File: config.mk
export PLATFORM = ihp-sg13g2
export DESIGN_NAME = frac_frame_tx_flat
export DESIGN_NICKNAME = d
export VERILOG_FILES = /design/src/rtl/frac_pkg.sv /design/src/rtl/frac_frame_tx_if.sv /design/src/rtl/frac_frame_fifo.sv /design/src/rtl/frac_frame_tx.sv /design/src/flat_wrapper.sv
export SDC_FILE = /design/constraint.sdc
export NUM_CORES = 1
export LEC_CHECK = 0
export BUFFER_PORTS_ARGS = -buffer_cell sg13g2_buf_2
export CORE_AREA = 20 20 155 291
export DETAILED_ROUTE_END_ITERATION = 8
export DIE_AREA = 0 0 175 311
export PLACE_DENSITY = 0.73
export SETUP_SLACK_MARGIN = 0.1
export SLEW_MARGIN = 20
export SYNTH_ARGS = -nofsm -noshare
export SYNTH_HDL_FRONTEND = slang
export SYNTH_SLANG_ARGS = --single-unit
export TNS_END_PERCENT = 20
File: constraint.sdc
create_clock -name clock -period 1.75 [get_ports clock]
set_input_delay 0.175 -clock clock [delete_from_list [all_inputs] [get_ports clock]]
set_output_delay 0.175 -clock clock [all_outputs]
set_load 0.01 [all_outputs]
File: src/rtl/frac_pkg.sv
// rtl/frac_pkg.sv - shared constants, frame types and FSM states for the fractional frame transmitter
package frac_pkg;

    localparam int          CTR_NUM    = 8;
    localparam int          FIFO_DEPTH = 2;
    localparam logic [7:0]  FRAME_HDR  = 8'hA5;

    typedef logic [6:0] frac_code_t;

    typedef struct packed {
        logic [7:0]                seq;
        frac_code_t [CTR_NUM-1:0]  code;
    } frame_t;

    typedef enum logic [2:0] {
        S_IDLE,
        S_HDR,
        S_SEQ,
        S_DATA,
        S_CSUM
    } tx_state_t;

    // A 7-bit code travels as a byte with the top bit cleared.
    function automatic logic [7:0] code_byte(input frac_code_t c);
        return {1'b0, c};
    endfunction

endpackage

File: src/rtl/frac_frame_tx_if.sv
// rtl/frac_frame_tx_if.sv - frame input strobe and byte output handshake bundle
interface frac_frame_tx_if
    import frac_pkg::*;
#(
    parameter int CTR_NUM = frac_pkg::CTR_NUM
);

    frac_code_t  in_data [CTR_NUM-1:0];
    logic        in_valid;
    logic [7:0]  tx_data;
    logic        tx_valid;
    logic        tx_ready;

    modport master (
        output in_data,
        output in_valid,
        output tx_ready,
        input  tx_data,
        input  tx_valid
    );

    modport slave (
        input  in_data,
        input  in_valid,
        input  tx_ready,
        output tx_data,
        output tx_valid
    );

endinterface

File: src/rtl/frac_frame_fifo.sv
// rtl/frac_frame_fifo.sv - single-clock FIFO holding whole frames, head exposed combinationally
module frac_frame_fifo
    import frac_pkg::*;
#(
    parameter int  DEPTH   = 2,
    parameter type entry_t = frame_t
) (
    input  logic                   clock,
    input  logic                   rst,
    input  logic                   push,
    input  entry_t                 push_data,
    input  logic                   pop,
    output logic                   full,
    output logic                   empty,
    output logic [$clog2(DEPTH):0] count,
    output entry_t                 head
);

    localparam int AW = $clog2(DEPTH);

    logic [AW:0] wr_ptr_q, wr_ptr_d;
    logic [AW:0] rd_ptr_q, rd_ptr_d;
    entry_t      mem_q [DEPTH];
    entry_t      mem_d [DEPTH];

    // Status flags: pointers carry one extra wrap bit so full and empty differ.
    always_comb begin
        count = wr_ptr_q - rd_ptr_q;
        full  = (count == (AW+1)'(DEPTH));
        empty = (wr_ptr_q == rd_ptr_q);
        head  = mem_q[rd_ptr_q[AW-1:0]];
    end

    // Next storage and pointers; the caller only pushes when there is room.
    always_comb begin
        mem_d    = mem_q;
        wr_ptr_d = wr_ptr_q;
        rd_ptr_d = rd_ptr_q;
        if (push) begin
            mem_d[wr_ptr_q[AW-1:0]] = push_data;
            wr_ptr_d                = wr_ptr_q + 1'b1;
        end
        if (pop) begin
            rd_ptr_d = rd_ptr_q + 1'b1;
        end
    end

    // Storage and pointer registers, emptied on reset.
    always_ff @(posedge clock or negedge rst) begin
        if (!rst) begin
            wr_ptr_q <= '0;
            rd_ptr_q <= '0;
            for (int i = 0; i < DEPTH; i++) begin
                mem_q[i] <= '0;
            end
        end else begin
            wr_ptr_q <= wr_ptr_d;
            rd_ptr_q <= rd_ptr_d;
            mem_q    <= mem_d;
        end
    end

endmodule

File: src/rtl/frac_frame_tx.sv
// rtl/frac_frame_tx.sv - buffers fractional-code frames and streams them out as checksummed bytes
module frac_frame_tx
    import frac_pkg::*;
#(
    parameter int         CTR_NUM    = frac_pkg::CTR_NUM,
    parameter int         FIFO_DEPTH = frac_pkg::FIFO_DEPTH,
    parameter logic [7:0] FRAME_HDR  = frac_pkg::FRAME_HDR
) (
    input  logic              clock,
    input  logic              rst,
    frac_frame_tx_if.slave    bus,
    output logic [15:0]       drop_cnt,
    output logic              busy
);

    localparam int IW = (CTR_NUM > 1) ? $clog2(CTR_NUM) : 1;
    localparam int CW = $clog2(FIFO_DEPTH) + 1;

    typedef struct packed {
        logic [7:0]                seq;
        frac_code_t [CTR_NUM-1:0]  code;
    } entry_t;

    tx_state_t   state_q, state_d;
    logic [7:0]  tx_data_q, tx_data_d;
    logic        tx_valid_q, tx_valid_d;
    logic [IW-1:0] idx_q, idx_d;
    logic [7:0]  csum_q, csum_d;
    logic [7:0]  seq_q, seq_d;
    logic [15:0] drop_q, drop_d;

    entry_t      wr_entry;
    entry_t      head;
    logic        fifo_full;
    logic        fifo_empty;
    logic [CW-1:0] fifo_count;
    logic        push;
    logic        pop;
    logic        xfer;
    logic [IW-1:0] idx_next;

    frac_frame_fifo #(
        .DEPTH   (FIFO_DEPTH),
        .entry_t (entry_t)
    ) u_fifo (
        .clock     (clock),
        .rst       (rst),
        .push      (push),
        .push_data (wr_entry),
        .pop       (pop),
        .full      (fifo_full),
        .empty     (fifo_empty),
        .count     (fifo_count),
        .head      (head)
    );

    assign xfer         = tx_valid_q && bus.tx_ready;
    assign idx_next     = idx_q + 1'b1;
    assign bus.tx_data  = tx_data_q;
    assign bus.tx_valid = tx_valid_q;
    assign drop_cnt     = drop_q;
    assign busy         = !fifo_empty || (state_q != S_IDLE);

    // Incoming frame is tagged with the sequence number it arrived under.
    always_comb begin
        wr_entry.seq = seq_q;
        for (int i = 0; i < CTR_NUM; i++) begin
            wr_entry.code[i] = bus.in_data[i];
        end
    end

    // Transmit FSM: byte selection, running checksum and head pop.
    always_comb begin
        state_d    = state_q;
        tx_data_d  = tx_data_q;
        tx_valid_d = tx_valid_q;
        idx_d      = idx_q;
        csum_d     = csum_q;
        pop        = 1'b0;
        case (state_q)
            S_IDLE: begin
                if (!fifo_empty) begin
                    tx_data_d  = FRAME_HDR;
                    tx_valid_d = 1'b1;
                    csum_d     = '0;
                    state_d    = S_HDR;
                end
            end
            S_HDR: begin
                if (xfer) begin
                    csum_d    = csum_q ^ tx_data_q;
                    tx_data_d = head.seq;
                    state_d   = S_SEQ;
                end
            end
            S_SEQ: begin
                if (xfer) begin
                    csum_d    = csum_q ^ tx_data_q;
                    tx_data_d = code_byte(head.code[0]);
                    idx_d     = '0;
                    state_d   = S_DATA;
                end
            end
            S_DATA: begin
                if (xfer) begin
                    csum_d = csum_q ^ tx_data_q;
                    if (idx_q == IW'(CTR_NUM - 1)) begin
                        tx_data_d = csum_q ^ tx_data_q;
                        state_d   = S_CSUM;
                    end else begin
                        idx_d     = idx_next;
                        tx_data_d = code_byte(head.code[idx_next]);
                    end
                end
            end
            S_CSUM: begin
                if (xfer) begin
                    pop = 1'b1;
                    // A frame arriving on this edge always fits, since the pop frees a slot.
                    if ((fifo_count != CW'(1)) || bus.in_valid) begin
                        tx_data_d = FRAME_HDR;
                        csum_d    = '0;
                        state_d   = S_HDR;
                    end else begin
                        tx_valid_d = 1'b0;
                        state_d    = S_IDLE;
                    end
                end
            end
            default: begin
                state_d    = S_IDLE;
                tx_valid_d = 1'b0;
            end
        endcase
    end

    // Sequence numbering counts every strobe; lost frames bump the saturating drop counter.
    always_comb begin
        seq_d  = seq_q;
        drop_d = drop_q;
        push   = bus.in_valid && (!fifo_full || pop);
        if (bus.in_valid) begin
            seq_d = seq_q + 8'd1;
            if (!push && (drop_q != 16'hFFFF)) begin
                drop_d = drop_q + 16'd1;
            end
        end
    end

    // State and output registers.
    always_ff @(posedge clock or negedge rst) begin
        if (!rst) begin
            state_q    <= S_IDLE;
            tx_data_q  <= '0;
            tx_valid_q <= 1'b0;
            idx_q      <= '0;
            csum_q     <= '0;
            seq_q      <= '0;
            drop_q     <= '0;
        end else begin
            state_q    <= state_d;
            tx_data_q  <= tx_data_d;
            tx_valid_q <= tx_valid_d;
            idx_q      <= idx_d;
            csum_q     <= csum_d;
            seq_q      <= seq_d;
            drop_q     <= drop_d;
        end
    end

endmodule

File: src/flat_wrapper.sv
// flat-port wrapper written by rule: the top's interface ports become plain ports
module frac_frame_tx_flat import frac_pkg::*;
#(
    parameter int         CTR_NUM    = frac_pkg::CTR_NUM,
    parameter int         FIFO_DEPTH = frac_pkg::FIFO_DEPTH,
    parameter logic [7:0] FRAME_HDR  = frac_pkg::FRAME_HDR
)
  (clock, rst, drop_cnt, busy, bus_in_data, bus_in_valid, bus_tx_ready, bus_tx_data, bus_tx_valid);
  frac_frame_tx_if #(.CTR_NUM(CTR_NUM)) bus_i ();
  input  logic clock;
  input  logic rst;
  output logic [15:0] drop_cnt;
  output logic busy;
  input wire logic [$bits(bus_i.in_data)-1:0] bus_in_data;
  input wire logic [$bits(bus_i.in_valid)-1:0] bus_in_valid;
  input wire logic [$bits(bus_i.tx_ready)-1:0] bus_tx_ready;
  output wire logic [$bits(bus_i.tx_data)-1:0] bus_tx_data;
  output wire logic [$bits(bus_i.tx_valid)-1:0] bus_tx_valid;
  assign bus_i.in_data = {>>{bus_in_data}};
  assign bus_i.in_valid = bus_in_valid;
  assign bus_i.tx_ready = bus_tx_ready;
  assign bus_tx_data = bus_i.tx_data;
  assign bus_tx_valid = bus_i.tx_valid;
  frac_frame_tx #(.CTR_NUM(CTR_NUM), .FIFO_DEPTH(FIFO_DEPTH), .FRAME_HDR(FRAME_HDR)) u_core (.clock(clock), .rst(rst), .bus(bus_i), .drop_cnt(drop_cnt), .busy(busy));
endmodule
==> results.md, run 1 <==
- The flow ran to the end, but the final reports show violations.
- The checks that failed: max-fanout violations.
- In the final layout, the share of cells above drive strength 1 is 0.167.
- The clock transition at the registers of the reported paths is 0.03 ns.
- The net count of the finished layout is 1,037.
- Setup violations remaining at the end of the flow were counted as 0.
- The number of antenna violations at the first check in global routing is 0.
- Before antenna repair, the detailed router went through 5 iterations.
- The number of buffer and inverter instances along the worst setup path is 1.
- Across the placement rows, the number of tap cells is 0.
- The critical path goes through xnor2_1, nand3_1, nand2b_1, buf_2.
- After floorplanning, the core was divided into 70 placement rows.
- By area the synthesized netlist is led by sg13g2_dfrbpq_1 (54%), sg13g2_mux2_1 (19%), sg13g2_buf_16 (3.3%), sg13g2_xnor2_1 (2.2%), sg13g2_o21ai_1 (2.0%).
- The peak supply drop is 37,400 uV.
- The longest individual stage delay on the worst path is 0.31 ns.
- The deepest clock path buffer count is 3.
- The final period demand of the worst path is 1.55 ns.
- The first global-routing pass estimated 47.4 mm of wire.
- The max capacitance violation total is 0.
- Dividing the synthesized area by the synthesized cell count gives 22.0 um^2.
- The pin count of the biggest net entering global routing is 17.
- The number of max-fanout violations in the final report is 1.
- The via count of the first global-routing pass was 6,611.
- Synthesis produced 743 cells.
- The maximum frequency from static timing analysis is 645 MHz.
- STA puts the critical path data required time at 1.57 ns.
- Setup repair after global routing could not meet its margin everywhere.
- The critical path starts at u_core.u_fifo.wr_ptr_q[1].
- The number of inserted filler cells in the final layout is 1,847.
- The clock root buffer is sg13g2_buf_8.
- The count of warnings emitted by yosys is 1.
- The cell type of the slowest stage on the worst timing path is sg13g2_xnor2_1.
- The number of DRC markers after the initial detailed-route iteration is 370.
- For the pin with the worst max-slew slack, the measured transition is 0.378 ns.
- The clock skew is 0.00806 ns.
- The sum of internal, switching and leakage power is 17.4 mW.
- TritonCTS created 49 clock buffers.
- The remaining max-slew budget at the tightest pin is 0.849.
- The proportion of netlist area held by the largest area contributor is 0.537.
- The net count of the mapped netlist is 803.
- In the routed layout, each cell is associated on average with a via count of 6.48.
- The via count is 6,406.
- The initial utilization of the core area, before any placement, comes to 0.459.
- The register area share after synthesis is 0.537.
- In the synthesized netlist the dominant register cell turns out to be sg13g2_dfrbpq_1.
- Once layout is complete, the utilization of the core stands at 0.546.
- The element type at the critical path end is a primary output.
- After detailed routing, the total wire length is 31.0 mm.
- The final global-route overflow total is 0.
- In this run, distinct cell masters in the synthesized netlist total 37.
- The floorplan core area is 35,600 um^2.
- Relative to the synthesized area, the layout overhead comes to 18.9%.
- The average wire per standard cell is 31.4 um.
- The cell taking the most area after synthesis is sg13g2_dfrbpq_1.
- The worst setup path is of the reg2out kind.
- The area of the mapped netlist is 16,300 um^2.
- The post-DP HPWL is 23.8 mm.
- The max-slew violation count is 0.
- The sum of negative setup slack is 0 ns.
- The number of failing hold endpoints at the final stage is 0.
- The full die area is 54,400 um^2.
- Clock tree synthesis found a total of 179 sinks.
- The most common cell in the synthesized netlist is sg13g2_dfrbpq_1.
- Port buffering added 85 buffers.
- The critical path launch point type is a flop.
- Once detail routing completed, the nets flagged for antenna violations numbered 0.
- For this design the ratio of total power to cell area is 895 nW/um^2.
- At the later pin of the worst-skew pair, clock insertion delay measures 0.37 ns.
- Dividing the final minimum period by the clock period gives 0.886.
- The top-level I/O count is 86.
- Across every metal layer, demand over resource in global routing totals 0.0773.
- The class of the worst hold path is in2reg.
- After detailed routing, the number of remaining DRC violations is 0.
- In this run the worst path has a maximum fanout of 7.
- The number of antenna diodes in the final layout is 0.
- STA puts the critical path data arrival time at 1.37 ns.
- The H-tree generated during clock tree synthesis spans 5 levels.
- For this design the static power due to leakage is 1160 nW.
- Sorting the synthesized cells by how often they occur yields sg13g2_dfrbpq_1 (179), sg13g2_mux2_1 (173), sg13g2_nand2_1 (39).
- Among cell families on the critical path, the largest total delay comes from simple AND/OR/NAND/NOR gates.
- The synthesized design contains 179 register bits.
- The startpoint of the worst-slack reg-to-reg timing path is u_core.u_fifo.rd_ptr_q[0].
- The routability congestion estimate from global placement is 0.502.
- The die outline height is 311 um.
- TritonCTS built the clock tree.
- The die outline width is 175 um.
- The hold path startpoint is bus_in_data[51].
## metrics by stage
stage | std cells | worst slack [ns] | hold slack, ns | area, um^2
after global routing | 988 | 0.0778 | 0.0149 | 19400
final | 988 | 0.200 | 0.0392 | 19400
after CTS | 985 | 0.167 | 0.0238 | 19400
after global placement | 867 | 0.236 | 0.282 | 16900
after detailed placement | 867 | 0.219 | 0.290 | 16900
after floorplan | 743 | 0.457 | 0.264 | 16300
## routing by layer
metal   wire length, um  track usage  vias to the layer above
Metal4             1720      0.00499                        3
Metal1                -            -                     3278
Metal5                6            0                        -
Metal2            17500        0.216                     2950
Metal3            11800        0.102                      175
## worst paths after layout
path	end	slack, ns	depth (start not counted)
max in group asynchronous	u_core.u_fifo.mem_q[91]	1.10	4
setup / recovery	busy	0.20	4
min in group asynchronous	u_core.u_fifo.mem_q[72]	0.06	1
hold / removal	u_core.u_fifo.mem_q[51]	0.04	2
setup reg to reg	u_core.bus.tx_data[3]	0.22	7
hold reg to reg	u_core.u_fifo.wr_ptr_q[1]	0.29	1
## logic make-up after synthesis
logic type,Yosys count,synth area share
simple gates,172,0.0974
xor+xnor,33,0.0293
mux,177,0.202
buf+inv,81,0.0677
flops,179,0.537
compound gates,101,0.0668
## cell usage in the layout (no fill, tap or decap), types with 10 or more instances in the layout
master and instances:
sg13g2_a21o_1 10, sg13g2_a221oi_1 17, sg13g2_o21ai_1 36, sg13g2_nor2b_1 11
sg13g2_xnor2_1 25, sg13g2_a22oi_1 19, sg13g2_dlygate4sd3_1 56, sg13g2_buf_2 104
sg13g2_nand2_1 39, sg13g2_inv_1 34, sg13g2_mux2_1 173, sg13g2_dfrbpq_1 179
sg13g2_buf_1 80, sg13g2_nand2b_1 22, sg13g2_a21oi_1 17, sg13g2_nand3_1 27
sg13g2_nor3_1 19, sg13g2_buf_16 16, sg13g2_and2_1 10, sg13g2_buf_8 35
## where the power goes
group / internal [mW] / switching, mW / total (mW)
logic: 2.44 / 2.06 / 4.51
registers: 8.06 / 0.776 / 8.84
clock network: 2.73 / 1.30 / 4.03
total: 13.2 / 4.14 / 17.4
## what timing repair did
| action | in CTS | in global routing |
|---|---|---|
| setup buffers | 0 | 3 |
| resized for setup | 0 | 1 |
| endpoints found under the hold margin | 110 | 0 |
| setup endpoints to repair | 0 | 3 |
| hold buffers | 56 | 0 |
## final cells by class
class / instances / area (um^2) / share of cell area
inverters: 21 / 114 / 0.00589
repair buffers: 243 / 2500 / 0.129
clock buffers: 49 / 1500 / 0.0775
multi-input cells: 483 / 6450 / 0.332
clock inverters: 13 / 70.8 / 0.00365
flip-flops and latches: 179 / 8770 / 0.452
## registers in the layout (all words and copies together) (netlist names)
name / cells
u_core.bus.tx_data: 8
u_core.bus.tx_valid: 1
u_core.csum_q: 8
u_core.drop_cnt: 16
u_core.idx_q: 3
u_core.seq_q: 8
u_core.state_q: 3
u_core.u_fifo.mem_q: 128
u_core.u_fifo.rd_ptr_q: 2
u_core.u_fifo.wr_ptr_q: 2
Note: power is estimated with default switching activity, not from simulation.
==> run 2, diff against run 1 <==
RECOVER_POWER = 100   (was not set)
==> run 2 against run 1 <==
The run still ends with max-fanout violations unresolved. Sequential share of layout area is 0.29 points higher. Non-clock buffer count stayed put. Flip-flop and latch count stayed put. Clock-buffer cell count stayed put. Power is 0.34% lower. Critical path depth is 3 higher. Sequential power hardly changed. Routed wire length is 0.14% lower. Core utilization is 0.35 points lower. Combinational power is 1% lower. Hold slack worse by 0.0018 ns.
==> results.md, run 2 (synthesis gave the netlist of run 1 again) <==
- Measured on the finished design, the core utilization comes to 0.542.
- The floorplan has 70 rows.
- In the layout the commonest cells are sg13g2_dfrbpq_1 (179), sg13g2_mux2_1 (173), sg13g2_buf_1 (121), sg13g2_buf_2 (65), sg13g2_dlygate4sd3_1 (56).
- The worst hold path passes through 2 cells.
- The capture point of the worst reg-to-reg path is u_core.u_fifo.mem_q[102].
- The die outline width is 175 um.
- The checks that failed: max-fanout violations.
- Setup repair after global routing could not meet its margin everywhere.
- Setup violations remaining at the end of the flow were counted as 0.
- Entering global routing, the biggest net connects 17 pins.
- Between clock sinks in the finished design, the worst skew comes to 0.00831 ns.
- For this configuration, the core starts out at a cell density of 0.459.
- The worst register-to-register path has a setup slack of 0.15 ns.
- After detailed placement, the design holds a cell count of 867.
- The flip-flop count of the largest register after layout is 128.
- For this run, the top clock speed supported by timing is 627 MHz.
- The first global-routing pass estimated 47.4 mm of wire.
- Power spread over the standard cell area amounts to 898 nW/um^2.
- The floorplan core area is 35,600 um^2.
- The startpoint identified for the worst register-to-register timing path is u_core.state_q[1].
- The area growth from synthesis to layout is 18.2%.
- 0 antenna diodes ended up in the layout.
- The class of the worst hold path is in2reg.
- The via count is 6,429.
- Routability-driven placement finished with a final weighted congestion of 0.502.
- The number of failing hold endpoints at the final stage is 0.
- The critical-path maximum fanout is 8.
- Before antenna repair, the detailed router went through 5 iterations.
- The number of clock buffers inserted by TritonCTS is 49.
- The die outline height is 311 um.
- The deepest clock path buffer count is 3.
- TritonCTS built the clock tree.
- The clock tree synthesis step divided the H-tree into 5 levels.
- In the routed design, unresolved DRC markers number 0.
- The clock transition at the registers of the reported paths is 0.03 ns.
- Leaving out fill and tap cells, the most frequent cell in the layout is sg13g2_dfrbpq_1.
- The max-slew violation count is 0.
- At the pin with the least slew margin, the transition time is 0.461 ns.
- Once detail routing completed, the nets flagged for antenna violations numbered 0.
- The full die area is 54,400 um^2.
- The TritonCTS sink count is 179.
- The flow ran to the end, but the final reports show violations.
- The top-level I/O count is 86.
- The element type at the critical path end is a flop.
- After detailed routing, the average wire length per cell comes to 31.3 um.
- The net count of the finished layout is 1,037.
- The critical path class is reg2reg.
- The final period demand of the worst path is 1.60 ns.
- The via count of the first global-routing pass came to 6,611.
- After layout, the worst setup slack is 0.154 ns.
- The design received a total of 0 well taps at floorplan.
- Dividing the final minimum period by the clock period gives 0.912.
- The mean number of vias per cell is 6.51.
- The clock root buffer is sg13g2_buf_8.
- The data arrival time at the worst-slack endpoint is 1.85 ns.
- In the global route stage, overall resource usage came out at 0.0773.
- The number of max-fanout violations in the final report is 1.
- For this block, the routed nets add up to 31.0 mm of wire.
- The number of antenna violations at the first check in global routing is 0.
- Across the VDD grid, the largest voltage drop is 35,800 uV.
- After legalization and detailed placement, the total HPWL measured 23.8 mm.
- The max capacitance violation total is 0.
- The clock latency on the worst-skew pair is 0.38 ns.
- The required time of the critical path is 2.00 ns.
- The worst hold path terminates at u_core.u_fifo.mem_q[115].
- The sum of internal, switching and leakage power is 17.3 mW.
- The final global-route overflow total is 0.
- The register with the most flip-flops is u_core.u_fifo.mem_q.
- The sum of negative setup slack is 0 ns.
- In this run, the number of DRC markers left after iteration 0 of detailed routing was 386.
- The hold path startpoint is bus_in_data[51].
- For the worst flop-to-flop path, the logic depth is 7.
- The fraction of final layout cells sized beyond drive strength 1 is 0.121.
- The worst-case setup slack after placement is 0.219 ns.
- In this run the static leakage power is 1160 nW.
- The critical path launch point type is a flop.
- The remaining max-slew budget at the tightest pin is 0.816.
- The count of input and output buffers is 85.
- The final cell count without fillers is 988.
-- run 2: cell count changes in the layout (fill, tap and decap cells not counted) --
cell,before,now
sg13g2_buf_2,104,65
sg13g2_buf_1,80,121
sg13g2_nand2_1,39,40
sg13g2_nor3_1,19,21
sg13g2_buf_8,35,33
sg13g2_a21o_1,10,11
sg13g2_nor3_2,2,0
sg13g2_a21o_2,1,0
sg13g2_nand2_2,1,0
-- run 2: layout make-up --
type / instances / area (um^2)
fill: 1882 / 16300
sequential: 179 / 8770
multi-input combinational: 483 / 6430
timing repair buffer: 243 / 2400
clock buffer: 49 / 1500
inverter: 21 / 114
clock inverter: 13 / 70.8
-- run 2: through the flow --
| step | instance area, um^2 | hold slack, ns |
|---|---|---|
| after floorplan | 16300 | 0.264 |
| after global placement | 16900 | 0.282 |
| after detailed placement | 16900 | 0.290 |
| after CTS | 19400 | 0.0238 |
| after global routing | 19300 | 0.0149 |
| final | 19300 | 0.0374 |
-- run 2: what timing repair did --
action / CTS / global route
endpoints found under the hold margin: 110 / 0
setup endpoints to repair: 0 / 3
hold buffers: 56 / 0
resized for setup: 0 / 1
setup buffers: 0 / 3
-- run 2: worst max-delay path: stages, from the launching register on --
cell and delay, ns:
sg13g2_dfrbpq_1 0.25, sg13g2_or2_1 0.17, sg13g2_nor3_1 0.08, sg13g2_nor2_2 0.10, sg13g2_a21o_1 0.24, sg13g2_buf_4 0.19
sg13g2_buf_1 0.23, sg13g2_mux2_1 0.21
-- run 2: power by group --
part,internal (mW),switching [mW]
combinational,2.40,2.05
clock,2.73,1.30
sequential,8.06,0.775
total,13.2,4.13
-- run 2: how the worst max path moves through the flow --
stage,startpoint,to,slack (ns),depth (start not counted)
3_5_place_dp,u_core.u_fifo.rd_ptr_q[0],u_core.bus.tx_data[3],0.22,7
4_1_cts,u_core.u_fifo.rd_ptr_q[1],busy,0.17,4
2_1_floorplan,u_core.state_q[0],u_core.u_fifo.mem_q[64],0.46,9
5_1_grt,u_core.state_q[1],u_core.u_fifo.mem_q[52],0.04,7
6_report,u_core.state_q[1],u_core.u_fifo.mem_q[102],0.15,7
3_3_place_gp,u_core.u_fifo.rd_ptr_q[0],u_core.bus.tx_data[3],0.24,7
-- run 2: metal layers --
| metal | global-route usage | wire length [um] |
|---|---|---|
| Metal3 | 0.102 | 11900 |
| Metal4 | 0.00499 | 1470 |
| Metal2 | 0.216 | 17600 |
| Metal5 | 0 | 10 |
==> run 3, diff against run 2 <==
GPL_ROUTABILITY_DRIVEN = 0   (was not set)
clock period = 1.63 ns   (was 1.75 ns; I/O delays follow)
==> run 3 against run 2 <==
The flow still finishes with violations (max-fanout violations). Hold slack lost 0.023 ns. Largest cell class unchanged. Clock skew increased by 0.0018 ns. Routed wire length grew 0.91%. Critical path type unchanged. Via count decreased by 1.2%. Flip-flop and latch count unchanged. Highest routed layer is now Metal4. Core utilization up 0.30 points. First-iteration DRC count rose by 20%.
==> results.md, run 3 (synthesis gave the netlist of run 1 again) <==
- The run finished, with violations left.
- The final reports fail on max-fanout violations.
- Buffers placed on the I/O ports in this run total 85.
- The initial utilization of the core area, before any placement, comes to 0.459.
- The die outline width is 175 um.
- The worst-margin pin slew is 0.363 ns.
- The internal power is 14.3 mW.
- The clock root buffer is sg13g2_buf_8.
- The cell area after placement is 17,000 um^2.
- For this block, wires on Metal2 add up to 17.9 mm.
- The leakage power of the design is 1170 nW.
- The number of antenna diodes in the final layout is 0.
- For this run, the total global-route usage over all layers was measured as 0.0776.
- The number of tap cells added at floorplan is 0.
- The number of antenna violations at the first check in global routing is 0.
- The number of DRC markers after the initial detailed-route iteration is 465.
- The H-tree was split into 5 levels.
- The path class of the tightest hold or removal check is in2reg.
- The pin count of the biggest net entering global routing is 17.
- After detailed routing, the number of vias per cell comes to 6.43.
- The final instance area is 19,400 um^2.
- In the layout the commonest cells are sg13g2_dfrbpq_1 (178), sg13g2_mux2_1 (173), sg13g2_buf_1 (114), sg13g2_buf_2 (63), sg13g2_dlygate4sd3_1 (56).
- The clock transition at the registers of the reported paths is 0.03 ns.
- For this design the ratio of total power to cell area is 965 nW/um^2.
- Dividing the detail-routed wire length by the instance count gives 31.6 um.
- The number of max-fanout violations in the final report came to 1.
- The setup-violating endpoint count in the final report is 0.
- The required time of the critical path is 1.88 ns.
- The most frequent standard cell in the layout excluding fill and tap cells is sg13g2_dfrbpq_1.
- Traced cell by cell, the critical path runs through xnor2_1, buf_1, nor2_1, a21o_2, buf_4, buf_1, mux2_1.
- The via count of the first global-routing pass is 6,595.
- The maximum frequency from static timing analysis is 671 MHz.
- The cell type of the slowest stage on the worst timing path is sg13g2_buf_1.
- The worst pin sits at a relative slew slack of 0.855.
- The clock reaches the later pin of the worst-skew pair after 0.37 ns.
- The count of standard-cell rows is 70.
- Of the available clock period, the critical path in the final layout requires 0.914.
- The tool flagged a number of max-cap violations equal to 0.
- In this run the count of I/O pins placed on the die edge is 86.
- The area growth from synthesis to layout is 18.8%.
- The via count is 6,352.
- The die covers 54,400 um^2.
- The data arrival time at the worst-slack endpoint is 1.74 ns.
- For the finished layout, the period the worst path requires is 1.49 ns.
- The number of failing hold endpoints at the final stage is 0.
- Before antenna repair, the detailed router went through 5 iterations.
- The longest individual stage delay on the worst path is 0.24 ns.
- STA classifies the critical path startpoint as a flop.
- Along the worst path, the maximum fanout reaches 8.
- The wire length of the first global-routing pass is 47.3 mm.
- IR analysis of the VDD net gives a maximum drop of 14,300 uV.
- The fraction of final layout cells sized beyond drive strength 1 is 0.128.
- In this run the top signal layer used is Metal4.
- The net count of the finished layout is 1,037.
- Setup total negative slack on the finished layout was measured at 0 ns.
- The sequential cell fraction of total power is 0.509.
- The critical path class is reg2reg.
- The category of cells accounting for the largest share of critical-path delay is buffers and inverters.
- Of the total power, combinational logic draws 0.259.
- The HPWL after detailed placement is 23.9 mm.
- CTS saw 179 sinks.
- The deepest clock path buffer count is 3.
- Setup repair after global routing could not meet its margin everywhere.
- The net switching power is 4.46 mW.
- The count of nets left with antenna violations once routing finished came out at 0.
- The flip-flop count of the largest register after layout is 128.
- The Metal3 wire length is 11.6 mm.
- The element type at the critical path end is a flop.
- Detailed routing placed a total of 1.71 mm of wire on Metal4.
- TritonCTS built the clock tree.
- The floorplan step defined a core boundary enclosing 35,600 um^2.
- The DRC violation count after routing is 0.
- The critical path contains buffers and inverters numbering 3 combined.
- The die outline height is 311 um.
- The clock skew is 0.0101 ns.
- The detailed-route wire length is 31.2 mm.
- More flip-flops sit in one register than any other, and that register is u_core.u_fifo.mem_q.
- The most frequent cell on the critical path is sg13g2_buf_1.
- The max-slew violation count came to 0.
- For this run the aggregate overflow at the end of global routing stands at 0.
- The switching power as a share of total power is 0.238.
- Buffers inserted during clock tree synthesis total 49.
- Of the total power, the clock network draws 0.232.
==> run 3: final timing paths <==
kind                                           start                        end  slack, ns  depth (start not counted)
max reg2reg                u_core.u_fifo.wr_ptr_q[1]   u_core.u_fifo.mem_q[111]       0.14                          7
max in group asynchronous                        rst     u_core.u_fifo.mem_q[3]       0.66                          4
min                                     bus_in_valid  u_core.u_fifo.wr_ptr_q[0]       0.01                          2
min in group asynchronous                        rst    u_core.u_fifo.mem_q[23]       0.11                          1
max                        u_core.u_fifo.wr_ptr_q[1]   u_core.u_fifo.mem_q[111]       0.14                          7
min reg2reg                u_core.u_fifo.rd_ptr_q[1]  u_core.u_fifo.rd_ptr_q[1]       0.29                          1
==> run 3: per-stage QoR <==
step | util | power (mW) | setup WS, ns | instances | hold WS, ns
3_5_place_dp | 0.479 | 14.4 | 0.112 | 866 | 0.282
3_3_place_gp | 0.479 | 14.3 | 0.111 | 866 | 0.278
2_1_floorplan | - | 13.2 | 0.337 | 743 | 0.260
4_1_cts | 0.549 | 18.9 | 0.0996 | 986 | 0.00367
6_report | 0.545 | 18.7 | 0.140 | 988 | 0.0142
5_1_grt | 0.545 | 19.5 | 0.0352 | 988 | 0.0106
==> run 3: area by class of cell <==
| class | instances | area (um^2) |
|---|---|---|
| clock buffers | 49 | 1500 |
| clock inverters | 13 | 70.8 |
| fillers | 1837 | 16200 |
| inverters | 21 | 114 |
| multi-input cells | 483 | 6420 |
| flip-flops and latches | 179 | 8770 |
| repair buffers | 243 | 2510 |
==> run 3: routing by layer <==
layer	track usage	up-vias
Metal1	-	3280
Metal2	0.217	2900
Metal3	0.100	172
Metal4	0.00761	0
Metal5	0	-
==> run 3: worst reg2reg max path, stage delays in order (launching register included) <==
cell and delay (ns):
sg13g2_dfrbpq_1 0.19, sg13g2_xnor2_1 0.10, sg13g2_buf_1 0.14, sg13g2_nor2_1 0.17
sg13g2_a21o_2 0.18, sg13g2_buf_4 0.14, sg13g2_buf_1 0.24, sg13g2_mux2_1 0.21
==> run 3: what timing repair did <==
action | CTS | global route
pin swaps | 1 | 3
hold endpoints to repair | 112 | 0
setup buffers | 2 | 2
setup endpoints to repair | 5 | 10
gates resized for setup | 0 | 2
hold buffers | 56 | 0
==> run 3: power by group through the flow <==
stage          clock network, mW  registers [mW]  logic (mW)
5_1_grt                     4.58            9.70        5.26
6_report                    4.34            9.52        4.85
4_1_cts                     4.39            9.54        4.95
2_1_floorplan                  0            9.23        3.94
3_5_place_dp                   0            9.58        4.79
3_3_place_gp                   0            9.53        4.73
